File: src/rtl/scene_sequencer_pkg.sv
// Shared types and constants for the demo-scene playback controller.
package scene_pkg;

    typedef enum logic {
        GAP,
        PLAY
    } scene_fsm_t;

    localparam logic [1:0] SCENE_BLANK = 2'd0;
    localparam logic [1:0] SCENE_FIRST = 2'd1;
    localparam logic [1:0] SCENE_LAST  = 2'd3;

    localparam int FRAME_CNT_W = 10;

    // Scene order is 1 -> 2 -> 3 -> 1 ...; code 0 is reserved for blank.
    function automatic logic [1:0] next_scene_code(input logic [1:0] s);
        return (s == SCENE_LAST) ? SCENE_FIRST : s + 2'd1;
    endfunction

endpackage

File: src/rtl/scene_sequencer_debounce.sv
// Push-button conditioner: 2-FF synchronizer, stability counter, registered
// one-cycle pulse on each accepted rising level.
module btn_debounce #(
    parameter int DEBOUNCE_CYCLES = 250000
) (
    input  logic clk,
    input  logic rst_n,
    input  logic btn_raw,
    output logic btn_pulse
);

    localparam int CNT_W = (DEBOUNCE_CYCLES < 2) ? 1 : $clog2(DEBOUNCE_CYCLES + 1);
    localparam logic [CNT_W-1:0] CNT_LAST = CNT_W'(DEBOUNCE_CYCLES - 1);

    logic             sync_1;
    logic             sync_2;
    logic             stable;
    logic             stable_d;
    logic [CNT_W-1:0] stable_cnt;

    always_ff @(posedge clk or negedge rst_n) begin
        if (!rst_n) begin
            sync_1 <= 1'b0;
            sync_2 <= 1'b0;
        end else begin
            sync_1 <= btn_raw;
            sync_2 <= sync_1;
        end
    end

    // A new level is accepted only after it has differed from the current
    // accepted level for DEBOUNCE_CYCLES consecutive cycles.
    always_ff @(posedge clk or negedge rst_n) begin
        if (!rst_n) begin
            stable     <= 1'b0;
            stable_cnt <= '0;
        end else if (sync_2 != stable) begin
            if (stable_cnt == CNT_LAST) begin
                stable     <= sync_2;
                stable_cnt <= '0;
            end else begin
                stable_cnt <= stable_cnt + 1'b1;
            end
        end else begin
            stable_cnt <= '0;
        end
    end

    always_ff @(posedge clk or negedge rst_n) begin
        if (!rst_n) begin
            stable_d  <= 1'b0;
            btn_pulse <= 1'b0;
        end else begin
            stable_d  <= stable;
            btn_pulse <= stable & ~stable_d;
        end
    end

endmodule

File: src/rtl/scene_sequencer.sv
// Demo-scene playback controller: frame-counted scenes 1..3 separated by blank
// gaps. Optional debounced skip button is built only when SCENE_SKIP_EN is defined.
module scene_sequencer
    import scene_pkg::*;
#(
    parameter int FRAMES_PER_SCENE = 240,
    parameter int GAP_FRAMES       = 8,
    parameter int DEBOUNCE_CYCLES  = 250000
) (
    input  logic       clk,
    input  logic       rst_n,
    input  logic       vsync,
    input  logic       hold,
    input  logic       skip_btn,
    output logic [1:0] vga_state,
    output logic [1:0] audio_select,
    output logic       frame_tick,
    output logic       gap_active
);

    localparam logic [FRAME_CNT_W-1:0] GAP_LAST  = FRAME_CNT_W'(GAP_FRAMES - 1);
    localparam logic [FRAME_CNT_W-1:0] PLAY_LAST = FRAME_CNT_W'(FRAMES_PER_SCENE - 1);

    scene_fsm_t             state;
    scene_fsm_t             next_state;
    logic [1:0]             scene;
    logic [1:0]             next_scene;
    logic [FRAME_CNT_W-1:0] frame_cnt;
    logic [FRAME_CNT_W-1:0] next_cnt;
    logic                   vsync_q;
    logic                   skip_pulse;
    logic                   count_en;

`ifdef SCENE_SKIP_EN
    btn_debounce #(
        .DEBOUNCE_CYCLES(DEBOUNCE_CYCLES)
    ) u_skip_debounce (
        .clk      (clk),
        .rst_n    (rst_n),
        .btn_raw  (skip_btn),
        .btn_pulse(skip_pulse)
    );
`else
    localparam int DEBOUNCE_CYCLES_UNUSED = DEBOUNCE_CYCLES;
    logic skip_btn_unused;
    assign skip_btn_unused = skip_btn;
    assign skip_pulse      = 1'b0;
`endif

    // Falling edge of the active-low vsync marks the start of a frame.
    always_ff @(posedge clk or negedge rst_n) begin
        if (!rst_n) begin
            vsync_q    <= 1'b1;
            frame_tick <= 1'b0;
        end else begin
            vsync_q    <= vsync;
            frame_tick <= vsync_q & ~vsync;
        end
    end

    always_ff @(posedge clk or negedge rst_n) begin
        if (!rst_n) begin
            state     <= GAP;
            scene     <= SCENE_FIRST;
            frame_cnt <= '0;
        end else begin
            state     <= next_state;
            scene     <= next_scene;
            frame_cnt <= next_cnt;
        end
    end

    // Skip and final tick share one transition term, so a coincident pair
    // advances the scene only once; hold blocks both.
    always_comb begin
        next_state = state;
        next_scene = scene;
        next_cnt   = frame_cnt;
        count_en   = frame_tick && !hold;
        case (state)
            GAP: begin
                if (count_en && frame_cnt == GAP_LAST) begin
                    next_state = PLAY;
                    next_cnt   = '0;
                end else if (count_en) begin
                    next_cnt = frame_cnt + 1'b1;
                end
            end
            PLAY: begin
                if (!hold && (skip_pulse || (frame_tick && frame_cnt == PLAY_LAST))) begin
                    next_state = GAP;
                    next_scene = next_scene_code(scene);
                    next_cnt   = '0;
                end else if (count_en) begin
                    next_cnt = frame_cnt + 1'b1;
                end
            end
            default: begin
                next_state = GAP;
                next_cnt   = '0;
            end
        endcase
    end

    always_comb begin
        vga_state    = SCENE_BLANK;
        audio_select = SCENE_BLANK;
        gap_active   = 1'b1;
        if (state == PLAY) begin
            vga_state    = scene;
            audio_select = scene;
            gap_active   = 1'b0;
        end
    end

endmodule
File: config.mk
export PLATFORM = asap7
export DESIGN_NAME = scene_sequencer
export DESIGN_NICKNAME = d
export VERILOG_FILES = /design/src/rtl/scene_sequencer_pkg.sv /design/src/rtl/scene_sequencer_debounce.sv /design/src/rtl/scene_sequencer.sv
export SDC_FILE = /design/constraint.sdc
export NUM_CORES = 1
export LEC_CHECK = 0
export BUFFER_PORTS_ARGS = -buffer_cell BUFx2_ASAP7_75t_R
export CORE_MARGIN = 1.5
export CORE_UTILIZATION = 61
export CORNER = TC
export CTS_CLUSTER_SIZE = 8
export DETAILED_ROUTE_END_ITERATION = 8
export GPL_TIMING_DRIVEN = 0
export PLACE_DENSITY = 0.8
export SLEW_MARGIN = 20
export SYNTH_ARGS = -nofsm -noshare
export SYNTH_HDL_FRONTEND = slang
export SYNTH_SLANG_ARGS = --single-unit
File: constraint.sdc
# times in ps, capacitances in fF
create_clock -name clk -period 496 [get_ports clk]
set_input_delay 74.4 -clock clk [delete_from_list [all_inputs] [get_ports clk]]
set_output_delay 74.4 -clock clk [all_outputs]
set_load 0.5 [all_outputs]
==> impl_metrics.ini, run 1 <==
[clock_network]
clock_path_buffers = 2
clk_pin_slew_ps = 28
cts_hold_buffers = 0
numCtsBuffers = 3
cts.sinks = 15
ctsResizeCount = 0
cts_setup_buffers = 0
cts_root_buffer = BUFx2
clk_latency_ps = 44
cts_tree = done
h-tree-depth = 1

[routing]
drc = 0
vias = 786
drt_iter0_markers = 11
top_layer_used = M5
wire_per_inst_um = 1.47
drt-m2-wl_um = 67
first_pass_iters = 2
drtAntennaViolNets = 0
m4WireLength_um = 14
vias_per_cell = 6.09
m3_length_um = 100
routed_wl_um = 190

[sta]
fin_setup_tns_ps = 0
setup_violations = 0
layout_setup_ws_ps = 228
tightest_slew_ps = 68.7
slew_headroom = 0.785
fin_crit_sh = 0.540
grt_setup_unrepaired = false
fin_skew_ps = 3.13
final_max_slew_viol_count = 0
max_freq_mhz = 3730
min_period_ps = 268
hold_violations = 0

[finish]
num_antenna_cells = 0
drive_above_1_share = 0.364
final_area_um2 = 14.6
area_growth_pct = 21.4
layout_common_cells = BUFx2 (16), DFFASRHQNx1 (15), TIEHIx1 (15)
nFillCells = 91
layout_commonest_cell = BUFx2
nets = 105

[placement]
placed_area_um2 = 14.1
dp_slack_ps = 237
place_congestion = 0.535
dp_hpwl_um = 147
portBuffers = 9

[floorplanning]
fp-row-count = 15
die_height_um = 7.43
design.core.area_um2 = 17.7
start_util = 0.677
die_w_um = 7.43
pin_count = 11
dieArea_um2 = 55.2

[logic_synthesis]
synthCells = 72
synthesis.area_um2 = 12.0
yosysWarningCount = 1
syn_area_per_cell_um2 = 0.166
yosysSeqAreaShare = 0.474
ys_ff_latch = 15
synthDistinctLibCells = 27

[worst_hold_path]
hp-class = in2reg
holdPathEnd = vsync_q
hold_path_depth = 1
min_from = vsync

[critical_path]
cpMaxStageDelayCell = DFFASRHQNx1
crit_path_start_kind = flip-flop
slowest_delay_ps = 84
critPathKind = reg2out
r2r_slack_ps = 249
crit_top_cell = BUFx2
r2r_cells = 4
worstSetupEndpointType = output port
worstPathCellList = NOR2x1 -> BUFx2 -> BUFx2
r2r-end = frame_cnt[9]
cp_max_fo = 6
cp.required_ps = 422
r2r_start = frame_cnt[4]
crit_arrival_ps = 193

[outcome]
status = complete, no violations

[power]
peakVddDrop_v = 0.00279
cellPowerDensity_mw_per_mm2 = 7760
power_w = 0.000113
p_leak_nw = 9.08

[global_routing]
grt_pass1_wl_um = 326
overflow = 0
grt_pass1_vias = 741
grt_max_degree = 16
grt_usage = 0.0448

[flow_run]
drv_cap = 0
critical path, delay by kind of cell (launching register included):
kind / cells / cell delay (ps)
buffers and inverters: 2 / 41
DFF: 1 / 84
and+or+nand+nor: 1 / 24
Yosys cell counts:
master | count | area share
DFFASRHQNx1 | 15 | 0.47
NOR2x1 | 6 | 0.044
BUFx2 | 4 | 0.024
INVx1 | 4 | 0.015
OAI21x1 | 4 | 0.039
OR3x1 | 4 | 0.029
OR4x1 | 4 | 0.034
XOR2x2 | 4 | 0.054
OA21x2 | 3 | 0.026
BUFx3 | 2 | 0.015
NAND3x1 | 2 | 0.027
NOR3x1 | 2 | 0.027
OA211x2 | 2 | 0.019
OR2x2 | 2 | 0.015
OR5x1 | 2 | 0.019
AND2x2 | 1 | 0.0073
AO22x1 | 1 | 0.011
AOI211x1 | 1 | 0.015
AOI221x1 | 1 | 0.017
BUFx6f | 1 | 0.012
NAND2x1 | 1 | 0.0073
OA31x2 | 1 | 0.018
OR4x2 | 1 | 0.0097
OR5x2 | 1 | 0.011
TIEHIx1 | 1 | 0.0036
XNOR2x1 | 1 | 0.015
XNOR2x2 | 1 | 0.013
per-stage QoR:
step / std cells / hold slack (ps) / utilization
final: 129 / 29.1 / 0.821
after global routing: 129 / 26.4 / 0.821
after CTS: 129 / 28.8 / 0.821
after detailed placement: 125 / 51.6 / 0.798
after global placement: 125 / 50.6 / 0.798
after floorplan: 86 / 47.7 / -
sequential cells by signal, indices dropped and copies added, names as in the netlist:
signal / count
frame_cnt: 10
frame_tick: 1
vsync_q: 1
scene: 2
state: 1
final cells by class:
class                           instances  area (µm²)  share of cell area
Sequential cell                        15        5.69               0.391
Multi-Input combinational cell         45        5.47               0.376
Tap cell                               30       0.875              0.0601
Timing Repair Buffer                    9       0.656              0.0451
Tie cell                               15       0.656              0.0451
Buffer                                  7       0.612              0.0421
Clock buffer                            4       0.423              0.0291
Inverter                                4       0.175              0.0120
report_power, final:
group	internal, W	switching [W]	leakage, nW
logic	0.0000186	0.0000165	5.97
clock network	0.0000146	0.0000120	0.512
registers	0.0000418	0.00000942	2.61
layer usage:
metal	up-vias	track usage
M1	287	-
M2	446	0.0899
M3	45	0.0925
M4	8	0.0137
M5	0	0.0213
M6	0	0
M7	-	0
cells by family after synthesis:
kind of cell	Yosys count	synth area share
other cells	1	0.00365
compound gates	13	0.145
flops	15	0.474
xor+xnor	6	0.0815
buf+inv	11	0.0657
simple gates	26	0.230
worst max-delay path by stage:
stage / slack, ps / end / startpoint
floorplan: 261 / frame_cnt[9] / frame_cnt[3]
global placement: 239 / frame_cnt[9] / hold
detailed placement: 237 / frame_cnt[9] / hold
CTS: 228 / vga_state[0] / state
global route: 220 / vga_state[0] / state
finish: 228 / vga_state[0] / state
(Power assumes the default switching activity.)
==> run 2: changes to the inputs <==
- CORE_UTILIZATION: 61 -> 56
- PLACE_DENSITY: 0.8 -> 0.75
- clock period: 496 -> 260 ps (I/O delays scaled with it)
==> impl_metrics.ini, run 2 (synthesis gave the netlist of run 1 again) <==
[finish]
largest_reg_flops = 10
drive_above_1_share = 0.376
num_antenna_cells = 0
seq_area_um2 = 5.69
layout.cells.non_filler = 133
layout_common_cells = BUFx2 (18), DFFASRHQNx1 (15), TIEHIx1 (15)
reg_top3 = frame_cnt: 10 flops, scene: 2 flops
multi_input_comb_area_um2 = 5.47
largest_register = frame_cnt
nets = 107
nFillCells = 103
final_area_um2 = 14.8
layout_commonest_cell = BUFx2
area_growth_pct = 23.1

[routing]
drc = 0
vias_per_cell = 5.75
drt_iter0_markers = 10
drt-m2-wl_um = 66
drtAntennaViolNets = 0
first_pass_iters = 2
vias = 765
m4WireLength_um = 15
wire_per_inst_um = 1.30
m3_length_um = 82
routed_wl_um = 173

[critical_path]
crit_arrival_ps = 275
cpMaxStageDelayCell = DFFASRHQNx1
crit_top_cell = OR4x1
crit_path_start_kind = flip-flop
worstPathCellList = BUFx6f -> OR4x1 -> BUFx3 -> OR4x1 -> XOR2x2
critPathKind = reg2reg
slowest_delay_ps = 65
cp.required_ps = 287
cp_max_fo = 7
worstSetupEndpointType = flip-flop

[power]
intPower_w = 0.000143
p_leak_nw = 9.22
pwr-share-comb = 0.310
clkPwrFrac = 0.235
peakVddDrop_v = 0.00649
switching_share = 0.330
cellPowerDensity_mw_per_mm2 = 14500
pwr-share-seq = 0.455
p_sw_w = 0.0000705

[floorplanning]
fp-row-count = 16
start_util = 0.604
dieArea_um2 = 58.2
pin_count = 11
design.core.area_um2 = 19.8
die_height_um = 7.63
die_w_um = 7.63

[sta]
layout_setup_ws_ps = 12.5
setup_violations = 0
max_freq_mhz = 4040
hold_violations = 0
fin_skew_ps = 3.51
tightest_slew_ps = 67.4
final_max_slew_viol_count = 0
grt_setup_unrepaired = false
min_period_ps = 248
fin_crit_sh = 0.952
slew_headroom = 0.789
fin_setup_tns_ps = 0

[flow_run]
drv_cap = 0

[placement]
dp_hpwl_um = 133
place_inst = 127
portBuffers = 9
placed_area_um2 = 14.2
dp_slack_ps = 19.9
place_congestion = 0.512

[global_routing]
overflow = 0
grt_pass1_wl_um = 306
grt_max_degree = 16
grt_pass1_vias = 687
grt_usage = 0.0411

[outcome]
status = complete, no violations

[clock_network]
cts_tree = done
cts.sinks = 15
clk_latency_ps = 44
clk_pin_slew_ps = 28
cts_root_buffer = BUFx2
ctsResizeCount = 0
clock_path_buffers = 2
numCtsBuffers = 3
h-tree-depth = 1

[worst_hold_path]
hp-class = in2async
run 2: cell types whose count changed in the layout (fill, tap and decap cells not counted), sizes merged:
cell  delta
BUF      +2
run 2: metal layers:
layer / GRT usage / vias up / part of all wire
M7: 0 / - / 0
M6: 0 / 0 / 0
M5: 0.0208 / 0 / 0.046
M4: 0.0155 / 9 / 0.087
M3: 0.0763 / 42 / 0.47
M2: 0.0894 / 422 / 0.38
M1: - / 292 / -
run 2: area by class of cell:
class / count / area share
Sequential cell: 15 / 0.385
Multi-Input combinational cell: 45 / 0.371
Tap cell: 32 / 0.0632
Timing Repair Buffer: 11 / 0.0543
Tie cell: 15 / 0.0445
Buffer: 7 / 0.0415
Clock buffer: 4 / 0.0287
Inverter: 4 / 0.0119
run 2: critical path, delay by kind of cell (launching register included):
kind	cells	cell delay [ps]
buffers and inverters	2	52
and+or+nand+nor	2	78
xor gates and xnor gates	1	35
DFF	1	65
run 2: stage by stage:
step / util / power, W / hold WS [ps]
after floorplan: - / 0.000155 / 12.3
after global placement: 0.715 / 0.000164 / 46.3
after detailed placement: 0.715 / 0.000165 / 46.4
after CTS: 0.744 / 0.000215 / 9.65
after global routing: 0.744 / 0.000222 / 7.40
final: 0.744 / 0.000214 / 10.5
run 2: final timing paths:
path                              start           end  slack [ps]  cells after the start
setup / recovery           frame_cnt[3]  frame_cnt[9]          12                      5
hold / removal                    rst_n  frame_cnt[8]          10                      2
setup reg to reg           frame_cnt[3]  frame_cnt[9]          12                      5
hold reg to reg                 vsync_q    frame_tick          50                      1
max in group asynchronous         rst_n      scene[0]         206                      2
min in group clk                  vsync       vsync_q          11                      2
run 2: what timing repair did:
| item | in CTS | in global routing |
|---|---|---|
| endpoints found under the hold margin | 14 | 0 |
| hold buffers | 2 | 0 |
| setup buffers | 0 | 0 |
run 2: power by group through the flow:
| stage | Clock, W | Sequential [W] | Combinational (W) |
|---|---|---|---|
| after floorplan | 0 | 0.0000966 | 0.0000585 |
| after global routing | 0.0000538 | 0.0000989 | 0.0000695 |
| after detailed placement | 0 | 0.0000993 | 0.0000655 |
| final | 0.0000502 | 0.0000973 | 0.0000664 |
| after global placement | 0 | 0.0000988 | 0.0000651 |
| after CTS | 0.0000509 | 0.0000974 | 0.0000664 |
==> run 3: changes to the inputs <==
- ABC_AREA: unset -> 1
- CORE_ASPECT_RATIO: unset -> 0.6
- CORE_UTILIZATION: 56 -> 30
- PLACE_DENSITY: 0.75 -> 0.44
==> impl_metrics.ini, run 3 <==
[outcome]
status = complete, no violations

[global_routing]
grt_pass1_vias = 757
grt_max_degree = 16
overflow = 0
grt_usage = 0.0295
grt_pass1_wl_um = 368

[floorplanning]
start_util = 0.322
die_w_um = 12.1
die_height_um = 8.47
dieArea_um2 = 103
pin_count = 11
design.core.area_um2 = 46.5
fp-row-count = 19

[power]
cellPowerDensity_mw_per_mm2 = 18100
p_leak_nw = 12.3
peakVddDrop_v = 0.00404

[finish]
largest_register = frame_cnt
reg_top3 = frame_cnt: 10 flops, scene: 2 flops
nets = 140
num_antenna_cells = 0
drive_above_1_share = 0.321
largest_reg_flops = 10
area_growth_pct = 18.8
layout_commonest_cell = NOR2x1
layout_common_cells = NOR2x1 (18), NAND2x1 (17), BUFx2 (17)

[sta]
final_max_slew_viol_count = 0
tightest_slew_ps = 72.6
hold_violations = 0
fin_setup_tns_ps = 0
fin_skew_ps = 3.30
min_period_ps = 247
grt_setup_unrepaired = false
slew_headroom = 0.773
max_freq_mhz = 4050
fin_crit_sh = 0.950
setup_violations = 0
layout_setup_ws_ps = 13.0

[logic_synthesis]
synth_top_area_share = 0.380
ys_ff_latch = 15
yosys.area_share.xor_xnor = 0.0759
synth.most_common_cell = NOR2x1
async_flop_share = 1.00
synthAdderAreaFrac = 0
synth_comb_area_leader = simple AND/OR/NAND/NOR gates
yosysSeqAreaShare = 0.380
syn_area_per_cell_um2 = 0.143
synthTopCellsByCount = NOR2x1 (18), NAND2x1 (17), DFFASRHQNx1 (15)
synthesis.area_um2 = 15.0
synthCells = 105
yosysWarningCount = 1
synth.area.top_cells = DFFASRHQNx1 (38%), NOR2x1 (11%), NAND2x1 (9.9%)
synth-main-ff-cell = DFFASRHQNx1
yosys.area_share.simple = 0.385
synth_largest_area_cell = DFFASRHQNx1
synthDistinctLibCells = 23
synth_compound_area_frac = 0.0536

[critical_path]
critical-path-top-delay-family = buffers and inverters
cp_max_fo = 7
slowest_delay_ps = 68
crit_path_start_kind = flip-flop
worstSetupEndpointType = output port
critPathKind = reg2out
cp.required_ps = 221
crit_top_cell = BUFx2
crit_arrival_ps = 208
worstPathCellList = BUFx6f -> NOR2x1 -> BUFx2 -> BUFx2
cpMaxStageDelayCell = DFFASRHQNx1
crit_buf_inv = 3

[clock_network]
cts.sinks = 15
cts_tree = done
clk_latency_ps = 44
cts_hold_buffers = 2
clk_pin_slew_ps = 28
cts_setup_buffers = 0
ctsResizeCount = 0
numCtsBuffers = 3
cts_root_buffer = BUFx2
h-tree-depth = 1
clock_path_buffers = 2

[placement]
place_congestion = 0.488
dp_slack_ps = 23.2
portBuffers = 9
dp_hpwl_um = 182

[routing]
vias_per_cell = 4.92
first_pass_iters = 3
drt-m2-wl_um = 111
vias = 847
wire_per_inst_um = 1.28
m3_length_um = 89
drc = 0
drt_iter0_markers = 10
m4WireLength_um = 13
drtAntennaViolNets = 0
top_layer_used = M5
routed_wl_um = 221

[flow_run]
drv_cap = 0

[worst_hold_path]
hp-class = in2reg
## run 3: cell types whose count changed after synthesis, sizes merged, moves of 2 or more
cell,before,now
OA21,3,1
OR3,4,0
OA211,2,0
AND3,0,2
AOI21,0,2
INV,4,13
OR5,3,0
NOR2,6,23
OR4,5,0
XOR2,4,6
NAND2,1,22
## run 3: power breakdown
group	switching (W)	total [W]	internal [W]
registers	0.0000242	0.000121	0.0000965
logic	0.0000881	0.000164	0.0000759
clock network	0.0000221	0.0000378	0.0000157
total	0.000134	0.000322	0.000188
## run 3: final cells by class
cell class	instances	area, µm²
clock buffer	4	0.292
multi-input combinational	69	7.70
timing repair buffer	11	0.802
inverter	13	0.612
tie	15	0.656
buffer	7	0.933
sequential	15	5.69
fill	254	28.8
tap	38	1.11
## run 3: logic make-up after synthesis
group | Yosys count
AO/OA/AOI/OAI | 7
XOR/XNOR | 7
buffers and inverters | 20
flip-flops | 15
other | 1
AND/OR/NAND/NOR | 55
## run 3: final timing paths
check / from / endpoint / cells after the start / slack (ps)
worst max-delay path: state / vga_state[0] / 4 / 13
worst min register to register: vsync_q / frame_tick / 1 / 49
worst max register to register: frame_cnt[8] / frame_cnt[7] / 6 / 26
worst min-delay path: vsync / vsync_q / 2 / 12
max in group asynchronous: rst_n / vsync_q / 2 / 203
min in group asynchronous: rst_n / scene[1] / 2 / 12
## run 3: per-stage QoR
stage          utilization  hold slack, ps  instance area, µm²  power, W  std cells
2_1_floorplan            -            12.3                15.6  0.000273        119
3_3_place_gp         0.373            46.6                17.4  0.000287        166
3_5_place_dp         0.373            46.8                17.4  0.000288        166
4_1_cts              0.382            8.66                17.8  0.000327        172
5_1_grt              0.382            7.88                17.8  0.000336        172
6_report             0.382            11.6                17.8  0.000322        172
## run 3: layer usage
layer,vias up,GRT usage
M4,9,0.0168
M3,28,0.0470
M5,0,0.00759
M7,-,0
M6,0,0
M2,462,0.0731
M1,348,-
## run 3: worst register-to-register path, stage delays in order, from the launching register on
cell and delay, ps:
DFFASRHQNx1 79, AND2x2 34, NAND2x2 19, NOR2x2 21, NAND2x2 18, OAI21x1 29
NOR2x1 18
